### src/rtl/mem_stage.sv
`default_nettype none
// ============================================================================
//  Module      : mem_stage
//  Description : Y86 memory-access stage. Takes the ex_mem register outputs
//                (mem_*), performs at most one data-memory read or write over
//                a req/ack handshake, and drives the mem_wb pipeline registers
//                (wb_*). Upstream is held while an access is outstanding. A
//                halt, illegal instruction or address fault freezes the
//                machine until reset.
//  Ports       : clk, rst (async, active-low)
//                mem_*      : instruction fields from ex_mem
//                mem_stall  : combinational hold request to upstream stages
//                dmem_*     : data-memory request/response handshake
//                wb_*       : registered results toward write-back
//  Revision    : 1.0  initial release
// ============================================================================
module mem_stage #(
  parameter int TIMEOUT = 255  // ACCESS cycles without ack before ADR fault (1..255)
) (
  input  logic        clk,
  input  logic        rst,
  input  logic [7:0]  mem_icode,
  input  logic [7:0]  mem_rA,
  input  logic [7:0]  mem_rB,
  input  logic [31:0] mem_valA,
  input  logic [31:0] mem_valP,
  input  logic [31:0] mem_valE,
  input  logic [7:0]  mem_dstE,
  output logic        mem_stall,
  output logic        dmem_req,
  output logic        dmem_we,
  output logic [31:0] dmem_addr,
  output logic [31:0] dmem_wdata,
  input  logic [31:0] dmem_rdata,
  input  logic        dmem_ack,
  input  logic        dmem_err,
  output logic [7:0]  wb_icode,
  output logic [31:0] wb_valE,
  output logic [31:0] wb_valM,
  output logic [7:0]  wb_dstE,
  output logic [7:0]  wb_dstM,
  output logic [2:0]  wb_stat
);

  localparam logic [7:0] c_i_halt   = 8'h0;
  localparam logic [7:0] c_i_nop    = 8'h1;
  localparam logic [7:0] c_i_rmmovl = 8'h4;
  localparam logic [7:0] c_i_mrmovl = 8'h5;
  localparam logic [7:0] c_i_call   = 8'h8;
  localparam logic [7:0] c_i_ret    = 8'h9;
  localparam logic [7:0] c_i_pushl  = 8'hA;
  localparam logic [7:0] c_i_popl   = 8'hB;
  localparam logic [7:0] c_r_none   = 8'hF;

  localparam logic [2:0] c_s_aok = 3'd1;
  localparam logic [2:0] c_s_hlt = 3'd2;
  localparam logic [2:0] c_s_adr = 3'd3;
  localparam logic [2:0] c_s_ins = 3'd4;

  localparam logic [7:0] c_to_last = 8'(TIMEOUT - 1);
  localparam logic [7:0] c_to_max  = 8'(TIMEOUT);

  typedef enum logic [1:0] {
    ST_IDLE   = 2'd0,
    ST_ACCESS = 2'd1,
    ST_HALTED = 2'd2
  } state_t;

  state_t      state_q, state_d;
  logic [7:0]  cnt_q, cnt_d;
  logic        req_q, req_d;
  logic        we_q, we_d;
  logic [31:0] addr_q, addr_d;
  logic [31:0] wdata_q, wdata_d;
  logic [7:0]  wb_icode_q, wb_icode_d;
  logic [31:0] wb_vale_q, wb_vale_d;
  logic [31:0] wb_valm_q, wb_valm_d;
  logic [7:0]  wb_dste_q, wb_dste_d;
  logic [7:0]  wb_dstm_q, wb_dstm_d;
  logic [2:0]  wb_stat_q, wb_stat_d;

  logic        w_is_read;
  logic        w_is_write;
  logic        w_is_mem;
  logic [31:0] w_addr;
  logic [31:0] w_wdata;
  logic        w_loads_dstm;

  // rB only travels alongside the instruction for tracing.
  logic unused_rb;
  assign unused_rb = ^mem_rB;

  assign w_is_read    = (mem_icode == c_i_mrmovl) || (mem_icode == c_i_popl) ||
                        (mem_icode == c_i_ret);
  assign w_is_write   = (mem_icode == c_i_rmmovl) || (mem_icode == c_i_pushl) ||
                        (mem_icode == c_i_call);
  assign w_is_mem     = w_is_read || w_is_write;
  assign w_addr       = ((mem_icode == c_i_popl) || (mem_icode == c_i_ret)) ? mem_valA : mem_valE;
  assign w_wdata      = (mem_icode == c_i_call) ? mem_valP : mem_valA;
  assign w_loads_dstm = (mem_icode == c_i_mrmovl) || (mem_icode == c_i_popl);

  always_comb begin
    state_d    = state_q;
    cnt_d      = cnt_q;
    req_d      = req_q;
    we_d       = we_q;
    addr_d     = addr_q;
    wdata_d    = wdata_q;
    // wb_* fall back to a bubble unless an instruction completes this cycle.
    wb_icode_d = c_i_nop;
    wb_vale_d  = 32'h0;
    wb_valm_d  = 32'h0;
    wb_dste_d  = c_r_none;
    wb_dstm_d  = c_r_none;
    wb_stat_d  = c_s_aok;
    mem_stall  = 1'b0;

    case (state_q)
      ST_IDLE: begin
        if (w_is_mem) begin
          if (w_addr[1:0] != 2'b00) begin
            // Misaligned: fault without touching memory, and no register writes.
            wb_icode_d = mem_icode;
            wb_vale_d  = mem_valE;
            wb_stat_d  = c_s_adr;
            state_d    = ST_HALTED;
          end else begin
            mem_stall = 1'b1;
            req_d     = 1'b1;
            we_d      = w_is_write;
            addr_d    = w_addr;
            wdata_d   = w_wdata;
            cnt_d     = 8'h0;
            state_d   = ST_ACCESS;
          end
        end else begin
          wb_icode_d = mem_icode;
          wb_vale_d  = mem_valE;
          wb_dste_d  = mem_dstE;
          if (mem_icode == c_i_halt) begin
            wb_stat_d = c_s_hlt;
            state_d   = ST_HALTED;
          end else if (mem_icode > c_i_popl) begin
            wb_stat_d = c_s_ins;
            state_d   = ST_HALTED;
          end
        end
      end

      ST_ACCESS: begin
        // Upstream is held during ACCESS, so mem_* still describe this access.
        mem_stall = !dmem_ack;
        if (dmem_ack) begin
          req_d      = 1'b0;
          wb_icode_d = mem_icode;
          wb_vale_d  = mem_valE;
          if (dmem_err) begin
            wb_stat_d = c_s_adr;
            state_d   = ST_HALTED;
          end else begin
            wb_valm_d = we_q ? 32'h0 : dmem_rdata;
            wb_dste_d = mem_dstE;
            wb_dstm_d = w_loads_dstm ? mem_rA : c_r_none;
            state_d   = ST_IDLE;
          end
        end else if (cnt_q == c_to_last) begin
          // Checked after ack so a late ack in the expiry cycle still completes.
          req_d      = 1'b0;
          wb_icode_d = mem_icode;
          wb_vale_d  = mem_valE;
          wb_stat_d  = c_s_adr;
          state_d    = ST_HALTED;
        end else if (cnt_q != c_to_max) begin
          cnt_d = cnt_q + 8'h1;
        end
      end

      ST_HALTED: begin
        mem_stall = 1'b1;
        req_d     = 1'b0;
      end

      default: begin
        mem_stall = 1'b1;
        req_d     = 1'b0;
        state_d   = ST_HALTED;
      end
    endcase
  end

  always_ff @(posedge clk or negedge rst) begin
    if (!rst) begin
      state_q    <= ST_IDLE;
      cnt_q      <= 8'h0;
      req_q      <= 1'b0;
      we_q       <= 1'b0;
      addr_q     <= 32'h0;
      wdata_q    <= 32'h0;
      wb_icode_q <= c_i_nop;
      wb_vale_q  <= 32'h0;
      wb_valm_q  <= 32'h0;
      wb_dste_q  <= c_r_none;
      wb_dstm_q  <= c_r_none;
      wb_stat_q  <= c_s_aok;
    end else begin
      state_q    <= state_d;
      cnt_q      <= cnt_d;
      req_q      <= req_d;
      we_q       <= we_d;
      addr_q     <= addr_d;
      wdata_q    <= wdata_d;
      wb_icode_q <= wb_icode_d;
      wb_vale_q  <= wb_vale_d;
      wb_valm_q  <= wb_valm_d;
      wb_dste_q  <= wb_dste_d;
      wb_dstm_q  <= wb_dstm_d;
      wb_stat_q  <= wb_stat_d;
    end
  end

  assign dmem_req   = req_q;
  assign dmem_we    = we_q;
  assign dmem_addr  = addr_q;
  assign dmem_wdata = wdata_q;
  assign wb_icode   = wb_icode_q;
  assign wb_valE    = wb_vale_q;
  assign wb_valM    = wb_valm_q;
  assign wb_dstE    = wb_dste_q;
  assign wb_dstM    = wb_dstm_q;
  assign wb_stat    = wb_stat_q;

endmodule
`default_nettype wire

### config.mk
export PLATFORM = asap7
export DESIGN_NAME = mem_stage
export DESIGN_NICKNAME = d
export VERILOG_FILES = /design/src/rtl/mem_stage.sv
export SDC_FILE = /design/constraint.sdc
export NUM_CORES = 1
export LEC_CHECK = 0
export BUFFER_PORTS_ARGS = -buffer_cell BUFx4_ASAP7_75t_R
export CELL_PAD_IN_SITES_DETAIL_PLACEMENT = 0
export CELL_PAD_IN_SITES_GLOBAL_PLACEMENT = 1
export CORE_AREA = 1 1 23.4 23.6
export CORNER = BC
export CTS_CLUSTER_SIZE = 12
export DETAILED_ROUTE_END_ITERATION = 16
export DIE_AREA = 0 0 24.4 24.6
export GPL_TIMING_DRIVEN = 0
export PLACE_DENSITY = 0.58
export RECOVER_POWER = 25
export SLEW_MARGIN = 15
export SYNTH_ARGS = -nofsm -noshare
export SYNTH_HDL_FRONTEND = slang
export SYNTH_SLANG_ARGS = --single-unit
### constraint.sdc
# times in ps, capacitances in fF
create_clock -name clk -period 229 [get_ports clk]
set_input_delay 34.35 -clock clk [delete_from_list [all_inputs] [get_ports clk]]
set_output_delay 34.35 -clock clk [all_outputs]
set_load 2 [all_outputs]
* After elaboration in Yosys (flattened, before gate mapping) *
Cells that the tools add are included.

cells by class
  equality and inequality tests = 17
  mux-type cells = 54
  $lt $le $gt $ge = 1
  bitwise operators = 2
  reductions and logical operators = 15
  add/subtract/negate cells = 1

operators by type and width
  kind                   count
  $mux W32               10
  $mux W8                16
  $pmux W32 S2           1
  $pmux W8 S2            3
  $eq A8 B4 Y1 const B   4
  $mux W2                10
  $eq A8 B3 Y1 const B   2
  $mux W3                4
  $ne A2 B2 Y1 const B   5
  $reduce_and A3 Y1      3
  $add A8 B1 Y8 const B  1
  $eq A8 B8 Y1 const B   1
  $gt A8 B4 Y1 const B   1
  $logic_not A8 Y1       1
  $ne A8 B8 Y1 const B   1
  $logic_or A1 B1 Y1     6
  $mux W1                6
  $pmux W2 S3            1
  $pmux W3 S2            1
  $reduce_and A6 Y1      1
  $ne A4 B4 Y1 const B   1
  $pmux W1 S2            2
  $reduce_bool A2 Y1     2
  $ne A3 B3 Y1 const B   1
  5 further kinds        6

word-level totals
  bits in registers = 167
  logic and storage cells = 102
  input port bits = 164
  output and inout bits = 158

* Longest topological paths before layout *
Gate-level depths: netlist (run 1).

  word-level depth = 7
  depth in mapped cells = 8
  gate-level depth less buffers = 6

* Worst setup path before layout (run 1) *
Ideal clock, no wire load.

  path type = input-to-reg
  start point = in mem_icode[4]
  end point = reg addr_q[22], in the netlist dmem_addr[22]
  setup time = 14.7 ps
  data arrival time = 223.8 ps
  setup slack = -9.4 ps
  path buffers = 2
  stages = 8
  data required time = 214.3 ps
  path through = OR4x1 > OR4x2 > OR3x1 > AO211x2 > BUFx3 > INVx1 > BUFx2 > OA21x2

on the way
  cells in the longest elaborated chain, start to end = 6
  elaborated cells on any way between the ends = 16
  classes of those cells = eq/ne (6); mux (1); bitwise (1); reduce/logical (8)

RTL lines
  what                                    RTL line    source
  start: declaration                      22          input logic [7:0] mem_icode,
  $eq A8 B4 Y1, on equally long branches  93, 98, 94
  $logic_or A1 B1 Y1                      98          assign w_addr = ((mem_icode == c_i_popl) || (mem_icode == c_i_ret)) ? mem_valA : mem_valE;
  $mux W32                                98
  $reduce_bool A2 Y1                      121         if (w_addr[1:0] != 2'b00) begin
  $not A1 Y1 (no line)                    n/a
  $reduce_and A3 Y1 (no line)             n/a
  end signal: assignment                  210         addr_q <= addr_d;
  end: declaration                        73          logic [31:0] addr_q, addr_d;

Several ways; a longest one is shown, not always the timed one.
A chain may end at the register's enable or synchronous reset.

* Final worst setup path (run 1) *
  start point = in mem_icode[4]
  end point = out mem_stall

on the way
  cells in the longest elaborated chain, start to end = 7
  elaborated cells on any way between the ends = 17
  classes of those cells = eq/ne (6); mux (4); reduce/logical (7)

RTL lines
  what                                    RTL line    source
  $eq A8 B4 Y1, on equally long branches  93, 98, 94
  $logic_or A1 B1 Y1                      98
  $mux W32                                98
  $reduce_bool A2 Y1                      121
  $mux W1                                 121
  $mux W1 (*)                             120         if (w_is_mem) begin
  $pmux W1 S2 (*)                         118         case (state_q)
  end: declaration                        29          output logic mem_stall,

Mark *: on every way between the ends. The rest lies on a longest branch, timed or not.

==> out/qor.yml, run 1 <==
via_per_inst: 5.753
max_freq_mhz: 3939
peakVddDrop_v: 0.005780
syn_inst: 804
r2r_start: "state_q[1]$_DFFE_PN0P_"
required_ps: 195
fin_crit_ps: 253.9
synth_comb_area_leader: "simple AND/OR/NAND/NOR gates"
max-cap-violations: 0
synth-simple-area-share: 0.2161
ios: 322
syn_avg_cell_area_um2: 0.1415
hp-class: "in2reg"
drive_above_1_share: 0.5416
cp_max_fo: 6
crit_type: "in2out"
cts_root_buf: "BUFx8"
maxSlewHeadroom: -0.06704
dr.first_iter.drc_count: 174
dr.pass1.iters: 4
syn2layout_area_growth_pct: 59.44
layout.cells.non_filler: 1680
cts_sinks: 167
m2_length_um: 1447
synth.area.top_cells: "DFFASRHQNx1, AND2x2, INVx1"
yosysMostFrequentCell: "INVx1"
synth-compound-area-share: 0.1329
diodes: 0
die_w_um: 24.40
ant_nets: 0
cp.arrival_ps: 220
yosysUniqueCellTypes: 28
static-leakage-power_nw: 113.5
wl_per_cell_um: 2.199
cp-end-kind: "primary output"
skew_ps: 5.118
ys_ff_latch: 167
dp_hpwl_um: 2780
startpoint: "mem_icode[4]"
finalMaxSlewViolations: 27
fillers: 2605
fin_crit_sh: 1.109
grt_pass1_vias: 9425
m4WireLength_um: 352
synth_common_cells: "INVx1, DFFASRHQNx1, AND2x2"
port_buffers: 313
crit_path_cell_trace: "BUFx4, OR4x2, OR4x2, OA211x2, AO221x1, BUFx6f, AOI21x1, BUFx4f"
clock_latency_ps: 62
drc: 0
rsz0062_at_grt: "yes"
final_hold_viol_count: 0
start_util: 0.2271
num_rows: 83
yosysWarnings: 1
grt_util_all_layers: 0.07632
slowest_stage: "OR4x2"
vias: 9665
start_kind: "input port"
coreArea_um2: 501.0
grt_start_max_net_pins: 65
setup-tns-final_ps: -24.90
cts_tree: "done"
synthAdderAreaFrac: 0
nNetsFinal: 1665
violations: "slew limit, setup timing"
clkTransAtPathRegs_ps: 12
synth_top_area_cell: "DFFASRHQNx1"
synth_xor_area_frac: 0
hold_ws_ps: 3.688
ys.flop_type: "DFFASRHQNx1"
worst_slew_pin_slew_ps: 341.5
cp_slowest_stage_delay_ps: 39
routed_wl_um: 3695
grt_overflow_total: 0
yosys.area.top_type_share: 0.5563
syn_area_um2: 113.8
grt_pass1_wl_um: 5456
setup_viol: 1
clockBufferDepth: 2
synth_seq_area_share: 0.5563
cts_htree_levels: 4
min_from: "mem_valE[0]"
numCtsBuffers: 17
synthArstFlopShare: 1.000
fp.dieH_um: 24.60
gp_congestion: 0.5603
wl_m3_um: 1636
fin_ws_ps: -24.90
fp.dieArea_um2: 600.2
p_per_area_nw_per_um2: 12730
worst_path_most_repeated_cell: "OR4x2"
post-place-cells: 1451
status: "finished, violations left"
## routing by layer
layer	up-vias	global-route usage
M5	8	0.03698
M7	-	0
M6	0	0
M3	513	0.1390
M4	220	0.04120
M2	5244	0.1623
M1	3680	-
## cell families after synthesis
group,Yosys count
AOI/OAI and AO/OA,153
buffers and inverters,211
other,1
DFF,167
and+or+nand+nor,272
## stage by stage
stage          power (mW)  cell area (um2)  utilization  setup slack, ps
2_1_floorplan      0.7992            121.6            -           -3.872
3_3_place_gp       0.9399            158.3       0.3160           -57.42
3_5_place_dp       0.9439            159.0       0.3174           -57.05
4_1_cts             2.335            180.8       0.3608           -29.31
5_1_grt             2.392            181.4       0.3621           -30.43
6_report            2.310            181.4       0.3621           -24.90
## repair_timing
| item | CTS | global route |
|---|---|---|
| setup buffers | 6 | 4 |
| cloned | 0 | 0 |
| endpoints found under the hold margin | 137 | 12 |
| hold buffers | 176 | 12 |
| pin swaps | 2 | 2 |
| setup endpoints to repair | 1 | 30 |
| resized for setup | 5 | 2 |
## cells in the final DEF (no fill, tap or decap), drive strengths merged
cell	count
INV	178
AO21	71
AO221	2
AND5	1
OR3	15
AOI211	1
AND2	122
BUF	571
CKINVDC	6
OA211	1
AOI21	2
AND3	36
AND4	3
OR2	42
NAND2	39
AO211	1
OR4	9
OA21	65
OAI21	8
NOR2	5
AO33	1
OAI22	1
TIEHI	167
DFFASRHQN	167
## final timing paths
path,cells past startpoint,to,slack [ps]
worst max-delay path,8,mem_stall,-25
worst min-delay path,3,wb_valE[0]$_DFF_PN0_,4
worst max register to register,8,dmem_wdata[14]$_DFFE_PN0P_,1
worst min register to register,1,cnt_q[7]$_DFFE_PN0P_,39
max in group asynchronous,4,wb_dstE[2]$_DFF_PN1_,55
min in group asynchronous,4,wb_valE[18]$_DFF_PN0_,30
## where the power goes
part / internal (mW) / switching, mW / leakage (nW) / total (mW)
sequential: 0.694 / 0.00188 / 18.0 / 0.696
clock: 0.742 / 0.572 / 6.80 / 1.31
combinational: 0.181 / 0.119 / 88.7 / 0.300
total: 1.62 / 0.693 / 113 / 2.31
## sequential cells by signal (all words and copies together) (netlist names)
| signal | cells |
|---|---|
| wb_dstM | 8 |
| dmem_addr | 32 |
| wb_valM | 32 |
| dmem_req | 1 |
| dmem_wdata | 32 |
| wb_icode | 8 |
| state_q | 2 |
| wb_valE | 32 |
| dmem_we | 1 |
| cnt_q | 8 |
| wb_dstE | 8 |
| wb_stat | 3 |
## critical path: cells and delay by family
| kind | cells | cell delay, ps |
|---|---|---|
| buffers and inverters | 3 | 46 |
| AOI/OAI and AO/OA | 3 | 64 |
| and+or+nand+nor | 2 | 72 |
## layout make-up
| class | instances | area, um2 | area share |
|---|---|---|---|
| buffer | 40 | 3.776 | 0.02081 |
| multi-input combinational | 425 | 39.79 | 0.2193 |
| timing repair buffer | 513 | 46.69 | 0.2573 |
| clock buffer | 18 | 5.482 | 0.03022 |
| sequential | 167 | 63.31 | 0.3489 |
| clock inverter | 14 | 2.785 | 0.01535 |
| tap | 166 | 4.841 | 0.02668 |
| inverter | 170 | 7.465 | 0.04114 |
| tie | 167 | 7.305 | 0.04026 |
(Power assumes the default switching activity.)
==> inputs of run 2 (changes only) <==
==> constraint.sdc (replaced) <==
# times in ps, capacitances in fF
create_clock -name clk -period 229 [get_ports clk]
set_input_delay 45.8 -clock clk [delete_from_list [all_inputs] [get_ports clk]]
set_output_delay 45.8 -clock clk [all_outputs]
set_load 2 [all_outputs]
==> out/qor.yml, run 2 (synthesis results as in run 1) <==
status: "finished, violations left"
violations: "setup timing"
routed_wl_um: 3557  # -3.7%
grt_util_all_layers: 0.07348  # -0.002844
cp_slowest_stage_delay_ps: 36  # -3 ps
max-cap-violations: 0  # unchanged
seq_area_um2: 63.31  # unchanged
clockBufferDepth: 2  # unchanged
finalMaxSlewViolations: 0  # -100%
coreArea_um2: 501.0  # unchanged
mostFrequentLayoutCells: "BUFx4, INVx1, DFFASRHQNx1, TIEHIx1, BUFx2"
clock_latency_ps: 63  # about the same
drc: 0  # unchanged
maxSlewHeadroom: 0.1266  # +0.1937
multi_input_area_um2: 41.77  # +5.0%
ios: 322  # unchanged
fin_crit_ps: 266.6  # +12.68 ps
vias: 9033  # -6.5%
grt_pass1_wl_um: 5248  # -3.8%
cts_root_buf: "BUFx8"
fin_ws_ps: -37.58  # -12.68 ps
worst_slew_pin_slew_ps: 279.5  # -61.97 ps
m4WireLength_um: 318  # -9.7%
crit_path_cell_trace: "BUFx4f, OR4x2, OR4x2, OA211x2, AO221x1, BUFx6f, AOI21x1, BUFx4f"
cp-end-kind: "primary output"
start_kind: "input port"
fillers: 2501  # -4.0%
rsz0062_at_grt: "yes"
layout_commonest_cell: "BUFx4"
clkTransAtPathRegs_ps: 10  # about the same
place_area_um2: 162.5  # +2.2%
dr.first_iter.drc_count: 63  # -64%
wl_per_cell_um: 2.248  # +2.2%
cts_htree_levels: 4  # unchanged
diodes: 0  # unchanged
p_per_area_nw_per_um2: 12980  # +2.0%
crit_type: "in2out"
gp_congestion: 0.5545  # -1.0%
fin_crit_sh: 1.164  # +0.05538
max_freq_mhz: 3751  # -4.8%
ant_nets: 0  # unchanged
nNetsFinal: 1567  # -5.9%
dr.pass1.iters: 3  # -1
final_hold_viol_count: 0  # unchanged
syn2layout_area_growth_pct: 55.93
skew_ps: 6.454  # +1.335 ps
wl_m3_um: 1583  # -3.2%
grt_start_max_net_pins: 71  # +9.2%
port_buffers: 313  # unchanged
cp.arrival_ps: 221  # about the same
m2_length_um: 1332  # -7.9%
grt_overflow_total: 0  # unchanged
dp_hpwl_um: 2740  # -1.4%
layout.cells.non_filler: 1582  # -5.8%
start_util: 0.2271  # unchanged
fp.dieArea_um2: 600.2  # unchanged
p_total_mw: 2.303  # -0.29%
setup_viol: 1  # unchanged
grt_pass1_vias: 9137  # -3.1%
cts_tree: "done"
fp.dieH_um: 24.60  # unchanged
cts_sinks: 167  # unchanged
cp_max_fo: 4  # -2
via_per_inst: 5.710  # -0.75%
static-leakage-power_nw: 116.7  # +2.9%
hp-class: "in2reg"
post-route-util: 0.3542  # -0.007974
numCtsBuffers: 17  # unchanged
hold_ws_ps: 6.041  # +2.353 ps
num_rows: 83  # unchanged
drive_above_1_share: 0.5325  # -0.009126
setup-tns-final_ps: -37.58  # -12.68 ps
final_area_um2: 177.4  # -2.2%
post-place-cells: 1451  # unchanged
slowest_stage: "OR4x2"
peakVddDrop_v: 0.005282  # -8.6%
die_w_um: 24.40  # unchanged
pre_cts_ws_ps: -75.77  # -18.73 ps
required_ps: 183  # -11 ps
## run 2: final cells by class
| cell class | instances | share of cell area |
|---|---|---|
| Tap cell | 166 | 0.02728 |
| Inverter | 170 | 0.04223 |
| Multi-Input combinational cell | 425 | 0.2354 |
| Clock inverter | 12 | 0.01052 |
| Sequential cell | 167 | 0.3568 |
| Timing Repair Buffer | 415 | 0.2232 |
| Tie cell | 167 | 0.04117 |
| Clock buffer | 20 | 0.03385 |
| Buffer | 40 | 0.02958 |
## run 2: worst paths after layout
kind                                           start                        end  slack [ps]  depth (start not counted)
worst max-delay path                    mem_icode[6]                  mem_stall         -38                          8
worst min-delay path                        dmem_err     state_q[1]$_DFFE_PN0P_           6                          3
worst max register to register  cnt_q[5]$_DFFE_PN0P_      wb_valE[27]$_DFF_PN0_          11                          7
worst min register to register  cnt_q[7]$_DFFE_PN0P_       cnt_q[7]$_DFFE_PN0P_          39                          1
max in group asynchronous                        rst       wb_dstE[2]$_DFF_PN1_           6                          4
min in group asynchronous                        rst  dmem_addr[19]$_DFFE_PN0P_          18                          3
## run 2: critical path: cells and delay by family
kind | cells | cell delay [ps]
AND/OR/NAND/NOR | 2 | 68
AO/OA/AOI/OAI | 3 | 64
buffers and inverters | 3 | 40
## run 2: where the power goes
group | switching (mW) | internal [mW]
Combinational | 0.108 | 0.154
Clock | 0.545 | 0.799
Sequential | 0.00225 | 0.694
Total | 0.656 | 1.65
## run 2: layer usage
| layer | track usage | share of wire | up-vias |
|---|---|---|---|
| M4 | 0.03847 | 0.089 | 229 |
| M2 | 0.1479 | 0.37 | 4832 |
| M6 | 0 | 0 | 0 |
| M7 | 0 | 0 | - |
| M1 | - | - | 3484 |
| M5 | 0.04548 | 0.091 | 0 |
| M3 | 0.1342 | 0.45 | 488 |
## run 2: repair_timing
action,4_1_cts,5_1_grt
hold buffers,81,7
gates resized for setup,9,1
hold endpoints to repair,108,7
pin swaps,3,2
setup buffers,9,3
endpoints found under the setup margin,11,4
